### src/rtl/vc_dir_arbiter.sv
// Per-VC request FSMs competing for shared output directions, with one round-robin pointer per direction.
// Optional stall statistics counter enabled by defining VC_ARB_STATS_EN.
module vc_dir_arbiter #(
   parameter int NUM_VC  = 4,
   parameter int NUM_DIR = 12,
   parameter int DIR_W   = 4
) (
   input  logic                    clock,
   input  logic                    reset,
   input  logic [NUM_VC-1:0]       req,
   input  logic [NUM_VC*DIR_W-1:0] req_dir,
   input  logic [NUM_VC-1:0]       rel,
   output logic [NUM_VC-1:0]       grant,
   output logic [NUM_DIR-1:0]      dir_busy,
   output logic [NUM_VC-1:0]       dir_err,
   output logic [15:0]             stall_cnt
);

   localparam int VC_W = (NUM_VC > 1) ? $clog2(NUM_VC) : 1;

   localparam logic [1:0] IDLE    = 2'd0;
   localparam logic [1:0] WAIT    = 2'd1;
   localparam logic [1:0] GRANTED = 2'd2;

   logic [NUM_VC-1:0][1:0]       state;
   logic [NUM_VC-1:0][DIR_W-1:0] cap_dir;
   logic [NUM_DIR-1:0][VC_W-1:0] rr_ptr;

   logic [NUM_VC-1:0]            waiting;
   logic [NUM_VC-1:0]            sel;
   logic [NUM_DIR-1:0]           dir_win;
   logic [NUM_DIR-1:0][VC_W-1:0] win_vc;
   logic [NUM_DIR-1:0]           dir_rel;

   function automatic int rr_idx(input logic [VC_W-1:0] ptr, input int i);
      return (int'(ptr) + i) % NUM_VC;
   endfunction

   // A WAIT VC that drops req this cycle is cancelling and must not win.
   always_comb begin
      for (int k = 0; k < NUM_VC; k++)
         waiting[k] = (state[k] == WAIT) && req[k];
   end

   always_comb begin
      dir_win = '0;
      win_vc  = '0;
      sel     = '0;
      for (int d = 0; d < NUM_DIR; d++) begin
         if (!dir_busy[d]) begin
            for (int i = 0; i < NUM_VC; i++) begin
               if (!dir_win[d] && waiting[rr_idx(rr_ptr[d], i)] &&
                   cap_dir[rr_idx(rr_ptr[d], i)] == DIR_W'(d)) begin
                  dir_win[d] = 1'b1;
                  win_vc[d]  = VC_W'(rr_idx(rr_ptr[d], i));
                  sel[rr_idx(rr_ptr[d], i)] = 1'b1;
               end
            end
         end
      end
   end

   always_comb begin
      dir_rel = '0;
      for (int k = 0; k < NUM_VC; k++)
         if (state[k] == GRANTED && rel[k])
            dir_rel[cap_dir[k]] = 1'b1;
   end

   always_ff @(posedge clock) begin
      if (reset) begin
         state   <= '0;
         cap_dir <= '0;
         grant   <= '0;
         dir_err <= '0;
      end else begin
         for (int k = 0; k < NUM_VC; k++) begin
            dir_err[k] <= 1'b0;
            case (state[k])
               IDLE: begin
                  if (req[k]) begin
                     if (int'(req_dir[k*DIR_W +: DIR_W]) < NUM_DIR) begin
                        state[k]   <= WAIT;
                        cap_dir[k] <= req_dir[k*DIR_W +: DIR_W];
                     end else begin
                        dir_err[k] <= 1'b1;
                     end
                  end
               end
               WAIT: begin
                  if (!req[k]) begin
                     state[k] <= IDLE;
                  end else if (sel[k]) begin
                     state[k] <= GRANTED;
                     grant[k] <= 1'b1;
                  end
               end
               GRANTED: begin
                  if (rel[k]) begin
                     state[k] <= IDLE;
                     grant[k] <= 1'b0;
                  end
               end
               default: begin
                  state[k] <= IDLE;
                  grant[k] <= 1'b0;
               end
            endcase
         end
      end
   end

   // A direction is never granted and released in the same cycle: grant needs busy=0, release needs an owner.
   always_ff @(posedge clock) begin
      if (reset) begin
         dir_busy <= '0;
         rr_ptr   <= '0;
      end else begin
         for (int d = 0; d < NUM_DIR; d++) begin
            if (dir_win[d]) begin
               dir_busy[d] <= 1'b1;
               rr_ptr[d]   <= (win_vc[d] == VC_W'(NUM_VC - 1)) ? '0 : win_vc[d] + 1'b1;
            end else if (dir_rel[d]) begin
               dir_busy[d] <= 1'b0;
            end
         end
      end
   end

`ifdef VC_ARB_STATS_EN
   logic stall;

   always_comb begin
      stall = 1'b0;
      for (int k = 0; k < NUM_VC; k++)
         if (state[k] == WAIT && !sel[k])
            stall = 1'b1;
   end

   always_ff @(posedge clock) begin
      if (reset)
         stall_cnt <= '0;
      else if (stall && stall_cnt != 16'hFFFF)
         stall_cnt <= stall_cnt + 16'd1;
   end
`else
   assign stall_cnt = '0;
`endif

endmodule

### config.mk
export PLATFORM = asap7
export DESIGN_NAME = vc_dir_arbiter
export DESIGN_NICKNAME = d
export VERILOG_FILES = /design/src/rtl/vc_dir_arbiter.sv
export SDC_FILE = /design/constraint.sdc
export NUM_CORES = 1
export LEC_CHECK = 0
export BUFFER_PORTS_ARGS = -buffer_cell BUFx4_ASAP7_75t_R
export CAP_MARGIN = 5
export CORE_MARGIN = 2.5
export CORE_UTILIZATION = 55
export CORNER = TC
export DETAILED_ROUTE_END_ITERATION = 12
export PLACE_DENSITY = 0.75
export SYNTH_ARGS = -nofsm -noshare
export SYNTH_HDL_FRONTEND = slang
export SYNTH_SLANG_ARGS = --single-unit
### constraint.sdc
# times in ps, capacitances in fF
create_clock -name clock -period 480 [get_ports clock]
set_input_delay 48 -clock clock [delete_from_list [all_inputs] [get_ports clock]]
set_output_delay 48 -clock clock [all_outputs]
set_load 5 [all_outputs]
==> impl_results.md, run 1 <==
- Register area: 20.02 µm²
- Core Footprint: 240.2 µm²
- Total grt overflow: 0
- Hold Slack: 1.465 ps
- Worst-margin pin slew: 113.1 ps
- CP Depth: 11
- Share of post-route cells with drive strength above 1: 34.40%
- Worst VDD drop: 3.611 mV
- Commonest non-fill, non-tap cell in the layout: AND3x1
- Worst hold path class: in -> reg
- Crit path from: state[1]
- Flops & latches, synth: 68
- Critical path class: reg -> reg
- Max stage delay on crit path: 76 ps
- Most frequent cells in the layout: AND3x1, NAND2x1, BUFx3
- Number of buffers created by CTS: 9
- Startpoint types: flip-flop
- Routed WL per cell: 3.064 µm
- FFs w/ async S/R, synth: 0%
- Total of max-cap violations: 0
- YS warnings: 1
- Max Freq: 2114 MHz
- Number of global-route vias before repair: 11.16k
- Via density: 9.647
- Clock insertion delay at the later pin of the skew report: 69 ps
- Reg2reg setup slack: 7 ps
- Area Growth Syn to Fin: 6.805%
- Count of final setup violators: 0
- Post-route minimum period: 473.0 ps
- Drt initial violations: 497
- H-tree Lvls: 3
- Fillers: 1359
- Worst setup EP type: flip-flop
- Setup_tns: 0 ps
- Antenna-violating nets left: 0
- P_leak: 143.6 nW
- Post-Syn Area: 135.0 µm²
- Path depth of the worst reg2reg path: 11
- Worst r2r src: state[1]
- DP HPWL: 3258 µm
- Final net count: 1274
- Relative max-transition margin: 64.67%
- PwrDens: 9230 nW/µm²
- Port-buffer cells: 45
- CP delay by family, top: simple AND/OR/NAND/NOR gates
- Clock tree from TritonCTS: built
- Die ar.: 427.0 µm²
- Critical Path Fanout Max: 14
- WP buf/inv: 1
- Dominant synthesized flop cell: DFFHQNx1
- Boundary Pins: 62
- Worst-case clock skew: 5.731 ps
- CTS clock-pin slew for the worst setup and hold paths: 27 ps
- Hold path startpoint: req_dir[2]
- Crit-path cells: AND2x2, AND5x1, AO221x1, OAI21x1, OA21x2, OR4x1, OA211x2, NAND3x1, AND4x1, BUFx3, AOI211x1
- Drt first pass iters: 4
- Initial Util: 56.20%
- CTS max path bufs: 2
- RSZ-0062 raised after global routing: false
- WL final: 4189 µm
- Row cnt: 57
- Largest net degree at the start of global routing: 28
- Cells after synthesis: 1206
- Average size of a mapped cell: 0.1119 µm²
- CP required: 544 ps
- Drc violations: 0
- Root Buffer: BUFx4
- Crit path DAT: 537 ps
- Multi-input logic area: 102.3 µm²
- Critical-path top delay cell: DFFHQNx2
- Ant diodes: 0
- Post-synthesis cell type count: 47
- Final slew viol count: 0
- Crit share post-route: 98.53%
- RD Place Congestion: 0.6775
- Clock Sinks: 68
- Final hold violations: 0
- Die span in x: 20.67 µm
- Total GRT Usage: 11.10%
- Vias: 13.19k
- CP endpoint: grant[3]
- Outcome: finished, final reports clean
- Terminus of the critical flop-to-flop path: grant[3]
- Die Y: 20.67 µm
- Sequential element share of the synthesized area: 14.69%
- First-pass GRT wire length: 6162 µm
[cell usage after synthesis (35+ instances only)]
master | n | share of area [%]
OR3x1 | 48 | 3.1
AND4x1 | 65 | 4.9
AND3x1 | 93 | 6.0
AND2x2 | 73 | 4.7
OA21x2 | 54 | 4.1
DFFHQNx1 | 68 | 15
NAND2x1 | 89 | 5.8
BUFx2 | 84 | 4.5
OA211x2 | 57 | 4.9
OR4x1 | 35 | 2.6
AO21x1 | 72 | 4.7
INVx1 | 77 | 2.5
[logic make-up after synthesis]
family                    Yosys count  synth area share [%]
AOI/OAI and AO/OA                 380                 34.48
and+or+nand+nor                   538                 38.52
other                               1               0.03241
buffers and inverters             197                 9.658
xor gates and xnor gates           22                 2.614
DFF                                68                 14.69
[power by group]
part	switching [mW]	internal (mW)
logic	0.508	0.389
registers	0.0691	0.240
clock network	0.0755	0.0495
total	0.653	0.678
[final cells by class]
type                       count  share of cell area (%)
multi-input combinational    940                   70.96
sequential                    68                   13.89
inverter                      83                   2.620
timing repair buffer         130                   8.567
tie                           16                  0.4855
clock buffer                  10                  0.7788
tap                          114                   2.306
clock inverter                 6                  0.3945
[registers in the layout, indices dropped and copies added (netlist names)]
| register | count |
|---|---|
| cap_dir | 16 |
| dir_busy | 12 |
| dir_err | 4 |
| grant | 4 |
| rr_ptr | 24 |
| state | 8 |
[layer usage]
metal | share of wire (%) | track usage (%) | vias to the layer above | wire (µm)
M6 | 0.26 | 0.1120 | 2 | 11
M2 | 30 | 24.12 | 6771 | 1250
M4 | 19 | 5.015 | 239 | 780
M7 | 0.17 | 0.1704 | - | 7
M1 | - | - | 4661 | -
M5 | 4.5 | 3.141 | 19 | 190
M3 | 46 | 21.60 | 1496 | 1947
[stage by stage]
stage	setup WS, ps	util, %	power [mW]	std cells	instance area, µm²
final	7.044	60.02	1.331	1367	144.2
after global routing	0.6540	60.02	1.363	1367	144.2
after CTS	5.486	59.56	1.301	1359	143.0
after detailed placement	10.04	58.85	1.182	1343	141.4
after global placement	10.76	58.85	1.177	1343	141.4
after floorplan	39.65	-	1.042	1221	135.6
[worst min-delay path by stage]
stage,end,slack (ps),cells after the start
floorplan,dir_err[0],50,1
global placement,grant[3],59,1
detailed placement,grant[0],60,1
CTS,dir_err[2],2,2
global route,dir_err[0],0.008,2
finish,dir_err[0],1,2
[repair_timing]
action / 4_1_cts / 5_1_grt
setup endpoints to repair: 0 / 4
setup buffers: 0 / 6
hold buffers: 0 / 2
resized for setup: 0 / 19
endpoints found under the hold margin: 0 / 1
Note: power is estimated with default switching activity, not from simulation.
==> run 2, diff against run 1 <==
--- a/config.mk
+++ b/config.mk
@@ -12,6 +12,7 @@
 export CORNER = TC
 export DETAILED_ROUTE_END_ITERATION = 12
 export PLACE_DENSITY = 0.75
+export RECOVER_POWER = 100
 export SYNTH_ARGS = -nofsm -noshare
 export SYNTH_HDL_FRONTEND = slang
 export SYNTH_SLANG_ARGS = --single-unit
==> impl_results.md, run 2 (same netlist as run 1, synthesis figures left out) <==
- Clock Sinks: 68 (unchanged)
- DP HPWL: 3258 µm (unchanged)
- Final hold violations: 0 (unchanged)
- Number of buffers created by CTS: 9 (unchanged)
- Die ar.: 427.0 µm² (unchanged)
- CP delay by family, top: simple AND/OR/NAND/NOR gates
- Total GRT Usage: 11.10% (unchanged)
- Core Footprint: 240.2 µm² (unchanged)
- Crit-path cells: AND2x2, AND5x1, AO221x1, OAI21x1, OA21x2, OR4x1, OA211x2, NAND3x1, AND4x1, BUFx2, AOI211x1
- Number of global-route vias before repair: 11.16k (unchanged)
- Worst hold path class: in -> reg
- Final Instance Count excl. Fillers: 1367 (unchanged)
- Die Y: 20.67 µm (unchanged)
- Worst-case clock skew: 5.531 ps (-0.1994 ps)
- Count of final setup violators: 0 (unchanged)
- Total grt overflow: 0 (unchanged)
- Area Growth Syn to Fin: 6.719% (about the same)
- Worst-margin pin slew: 114.4 ps (+1.345 ps)
- Vias: 13.13k (-0.41%)
- Ant diodes: 0 (unchanged)
- Critical path class: reg -> reg
- Worst VDD drop: 3.607 mV (about the same)
- Boundary Pins: 62 (unchanged)
- Crit share post-route: 99.12% (+0.59 points)
- Via density: 9.608 (-0.41%)
- Die span in x: 20.67 µm (unchanged)
- Final net count: 1274 (unchanged)
- Max stage delay on crit path: 77 ps (about the same)
- P_leak: 143.2 nW (-0.29%)
- Max reg flops: 24 (unchanged)
- Port-buffer cells: 45 (unchanged)
- Root Buffer: BUFx4
- CTS max path bufs: 2 (unchanged)
- Largest regs: rr_ptr (24), cap_dir (16), dir_busy (12)
- CTS clock-pin slew for the worst setup and hold paths: 27 ps (about the same)
- Most frequent cells in the layout: AND3x1, NAND2x1, INVx1
- Multi-input logic area: 102.3 µm² (unchanged)
- Clock insertion delay at the later pin of the skew report: 69 ps (about the same)
- WP buf/inv: 1 (unchanged)
- Commonest non-fill, non-tap cell in the layout: AND3x1
- First-pass GRT wire length: 6162 µm (unchanged)
- Setup_tns: 0 ps (unchanged)
- CP required: 543 ps (about the same)
- RD Place Congestion: 0.6775 (unchanged)
- PnR Total Power: 1.328 mW (-0.21%)
- Max Freq: 2102 MHz (-0.59%)
- Register area: 19.99 µm² (-0.15%)
- Largest net degree at the start of global routing: 28 (unchanged)
- Share of post-route cells with drive strength above 1: 34.24% (-0.16 points)
- Critical Path Fanout Max: 14 (unchanged)
- Antenna-violating nets left: 0 (unchanged)
- Relative max-transition margin: 64.25% (-0.42 points)
- H-tree Lvls: 3 (unchanged)
- Total of max-cap violations: 0 (unchanged)
- Initial Util: 56.20% (unchanged)
- Drt initial violations: 502 (+1.0%)
- Fillers: 1363 (+0.29%)
- Placed cells: 1343 (unchanged)
- Drt first pass iters: 4 (unchanged)
- PwrDens: 9218 nW/µm² (-0.13%)
- Startpoint types: flip-flop
- Row cnt: 57 (unchanged)
- Outcome: finished, final reports clean
- Post-route minimum period: 475.8 ps (+2.809 ps)
- WL final: 4188 µm (about the same)
- Critical-path top delay cell: DFFHQNx2
- Crit path DAT: 539 ps (+2 ps)
- Worst setup EP type: flip-flop
- Routed WL per cell: 3.064 µm (about the same)
- Drc violations: 0 (unchanged)
- RSZ-0062 raised after global routing: false
- Clock tree from TritonCTS: built
- Largest Register: rr_ptr
- Final slew viol count: 0 (unchanged)
[run 2: final timing paths]
path,slack (ps),startpoint,cells after the start,to
worst max-delay path,4,state[1],11,grant[3]
worst min-delay path,3,req_dir[2],2,dir_err[0]
worst max register to register,4,state[1],11,grant[3]
worst min register to register,60,grant[2],1,grant[2]
[run 2: worst register-to-register path: stages, from the launching register on]
cell	delay, ps
DFFHQNx2	77
AND2x2	49
AND5x1	60
AO221x1	36
OAI21x1	25
OA21x2	27
OR4x1	37
OA211x2	49
NAND3x1	24
AND4x1	40
BUFx2	27
AOI211x1	19
[run 2: repair_timing]
item / 4_1_cts / 5_1_grt
setup endpoints to repair: 0 / 4
setup buffers: 0 / 6
hold buffers: 0 / 2
endpoints found under the hold margin: 0 / 1
resized for setup: 0 / 19
[run 2: stage by stage]
step	hold WS, ps	util, %	worst slack, ps	instance area [µm²]
floorplan	50.05	-	39.65	135.6
global placement	59.20	58.85	10.76	141.4
detailed placement	59.75	58.85	10.04	141.4
CTS	1.524	59.56	5.486	143.0
global route	0.007550	59.97	0.6540	144.0
finish	2.615	59.97	4.235	144.0
[run 2: power by group]
group / switching (mW) / internal [mW]
clock network: 0.0752 / 0.0495
registers: 0.0691 / 0.239
logic: 0.507 / 0.387
total: 0.652 / 0.676
[run 2: area by class of cell]
| cell class | instances | share of cell area [%] |
|---|---|---|
| Multi-Input combinational cell | 940 | 71.02 |
| Sequential cell | 68 | 13.88 |
| Timing Repair Buffer | 130 | 8.513 |
| Inverter | 83 | 2.622 |
| Tap cell | 114 | 2.308 |
| Clock buffer | 10 | 0.7794 |
| Tie cell | 16 | 0.4859 |
| Clock inverter | 6 | 0.3948 |
[run 2: routing by layer]
metal,global-route usage (%),routed length [µm],up-vias
M7,0.1704,7,-
M6,0.1120,16,2
M5,3.141,189,23
M4,5.015,766,224
M3,21.60,1946,1431
M2,24.12,1262,6793
M1,-,-,4661
==> run 3, diff against run 2 <==
--- a/config.mk
+++ b/config.mk
@@ -11,7 +11,7 @@
 export CORE_UTILIZATION = 55
 export CORNER = TC
 export DETAILED_ROUTE_END_ITERATION = 12
-export PLACE_DENSITY = 0.75
+export PLACE_DENSITY = 0.78
 export RECOVER_POWER = 100
 export SYNTH_ARGS = -nofsm -noshare
 export SYNTH_HDL_FRONTEND = slang
==> constraint.sdc (replaced) <==
# times in ps, capacitances in fF
create_clock -name clock -period 415 [get_ports clock]
set_input_delay 41.5 -clock clock [delete_from_list [all_inputs] [get_ports clock]]
set_output_delay 41.5 -clock clock [all_outputs]
set_load 5 [all_outputs]
==> impl_results.md, run 3 (same netlist as run 1, synthesis figures left out) <==
- Outcome: complete, but fails checks
- Violated checks: setup timing
- Row cnt: 57 (unchanged)
- Number of buffers created by CTS: 9 (unchanged)
- Max reg flops: 24 (unchanged)
- Startpoint types: flip-flop
- Worst-margin pin slew: 104.7 ps (-9.707 ps)
- Initial Util: 56.20% (unchanged)
- Drc violations: 0 (unchanged)
- Worst VDD drop: 4.377 mV (+21%)
- Final Instance Count excl. Fillers: 1633 (+19%)
- Most frequent cells in the layout: BUFx3, AND3x1, NAND2x1
- Final Cell Area: 171.8 µm² (+19%)
- Area Growth Syn to Fin: 27.27%
- Core Footprint: 240.2 µm² (unchanged)
- Worst-case clock skew: 4.950 ps (-0.5808 ps)
- RSZ-0062 raised after global routing: true
- Worst r2r src: cap_dir[2]
- Critical path class: reg -> reg
- Reg2reg setup slack: -37 ps (-41 ps)
- Relative max-transition margin: 67.28% (+3.0 points)
- Hold depth: 3 (+1)
- Routed WL per cell: 2.784 µm (-9.1%)
- Util after Layout: 71.52% (+12 points)
- Instance area at placement: 164.5 µm² (+16%)
- PnR Total Power: 1.833 mW (+38%)
- Crit share post-route: 108.9% (+9.8 points)
- Commonest non-fill, non-tap cell in the layout: BUFx3
- Hold Slack: 2.630 ps (+0.01505 ps)
- H-tree Lvls: 3 (unchanged)
- Largest net degree at the start of global routing: 28 (unchanged)
- Port-buffer cells: 45 (unchanged)
- CTS max path bufs: 2 (unchanged)
- Share of post-route cells with drive strength above 1: 47.47% (+13 points)
- Final net count: 1541 (+21%)
- Total grt overflow: 0 (unchanged)
- Final slew viol count: 0 (unchanged)
- CTS clock-pin slew for the worst setup and hold paths: 27 ps (about the same)
- Die ar.: 427.0 µm² (unchanged)
- Clock insertion delay at the later pin of the skew report: 68 ps (about the same)
- Critical Path Fanout Max: 9 (-5)
- Via density: 8.821 (-8.2%)
- Die Y: 20.67 µm (unchanged)
- DP HPWL: 3624 µm (+11%)
- Setup_tns: -323.7 ps (-323.7 ps)
- Largest regs: rr_ptr (24), cap_dir (16), dir_busy (12)
- WL final: 4546 µm (+8.5%)
- Boundary Pins: 62 (unchanged)
- Terminus of the critical flop-to-flop path: grant[1]
- Endpoint, Worst Hold: state[1]
- Crit path DAT: 505 ps (-34 ps)
- Clock Sinks: 68 (unchanged)
- Hold path startpoint: rel[0]
- Post-route minimum period: 451.8 ps (-23.94 ps)
- Worst hold path class: in -> reg
- Total of max-cap violations: 0 (unchanged)
- RD Place Congestion: 0.6841 (+0.97%)
- Drt initial violations: 544 (+8.4%)
- P_leak: 195.6 nW (+37%)
- Pre-CTS setup slack: -37.66 ps (-47.70 ps)
- Final hold violations: 0 (unchanged)
- Count of final setup violators: 14 (+14)
- CP required: 468 ps (-75 ps)
- Worst setup EP type: flip-flop
- Path depth of the worst reg2reg path: 12 (+1)
- Crit path setup slack, layout: -36.82 ps (-41.06 ps)
- Max Freq: 2213 MHz (+5.3%)
- Ant diodes: 0 (unchanged)
- Total GRT Usage: 12.11% (+1.0 points)
- PwrDens: 10670 nW/µm² (+16%)
- Antenna-violating nets left: 0 (unchanged)
- Drt first pass iters: 4 (unchanged)
- Vias: 14.40k (+9.7%)
- First-pass GRT wire length: 6711 µm (+8.9%)
- Clock tree from TritonCTS: built
- Die span in x: 20.67 µm (unchanged)
- Number of global-route vias before repair: 12.49k (+12%)
- Placed cells: 1585 (+18%)
- Root Buffer: BUFx4
- Largest Register: rr_ptr
[run 3: cell types whose count changed in the layout (fill, tap and decap cells not counted), moves of 4 or more]
cell | before | now
INVx1 | 76 | 72
AND5x1 | 27 | 21
DFFHQNx2 | 11 | 7
AO22x1 | 9 | 5
AO22x2 | 0 | 4
INVx3 | 5 | 9
BUFx6f | 6 | 45
AND2x2 | 72 | 66
BUFx3 | 71 | 294
NAND2x2 | 1 | 6
AND5x2 | 0 | 6
NAND2x1 | 89 | 84
AND2x4 | 3 | 10
DFFHQNx1 | 57 | 61
[run 3: power by group]
part	switching, mW	internal [mW]	leakage, nW
Sequential	0.0642	0.276	15.6
Clock	0.0842	0.0460	1.64
Combinational	0.682	0.680	178
[run 3: layout make-up]
type	count	area, µm²
multi-input cells	941	104.7
inverters	83	3.864
well taps	114	3.324
tie cells	16	0.6998
repair buffers	396	37.79
fillers	1141	68.41
clock inverters	6	0.4957
clock buffers	9	0.9185
flip-flops and latches	68	19.93
[run 3: layer usage]
| metal | routed length (µm) | global-route usage [%] | vias up |
|---|---|---|---|
| M7 | 0 | 0 | - |
| M6 | 6 | 0 | 0 |
| M5 | 231 | 3.980 | 8 |
| M4 | 870 | 5.788 | 232 |
| M3 | 2149 | 24.36 | 1684 |
| M2 | 1289 | 24.83 | 7286 |
| M1 | - | - | 5194 |
[run 3: critical path: stages (launching register included)]
cell,delay (ps)
DFFHQNx1,68
BUFx6f,30
AND2x2,27
AND5x2,34
OR4x1,38
AO32x1,36
OR4x1,36
OA211x2,47
OA222x2,35
AND4x1,22
AND4x1,25
BUFx3,23
AOI211x1,14
[run 3: worst max-delay path by stage]
| stage | to | cells past startpoint | slack [ps] | from |
|---|---|---|---|---|
| floorplan | state[4] | 11 | -20 | cap_dir[1] |
| global placement | state[2] | 11 | -35 | req[2] |
| detailed placement | state[2] | 11 | -38 | req[2] |
| CTS | grant[1] | 12 | -26 | cap_dir[1] |
| global route | grant[1] | 12 | -40 | cap_dir[1] |
| finish | grant[1] | 12 | -37 | cap_dir[2] |
[run 3: repair_timing]
item                                    4_1_cts  5_1_grt
endpoints found under the setup margin       14       15
endpoints found under the hold margin         2        0
resized for setup                            27       37
pin swaps                                    37       43
setup buffers                                15       13
cloned                                        1        1
hold buffers                                  4        0
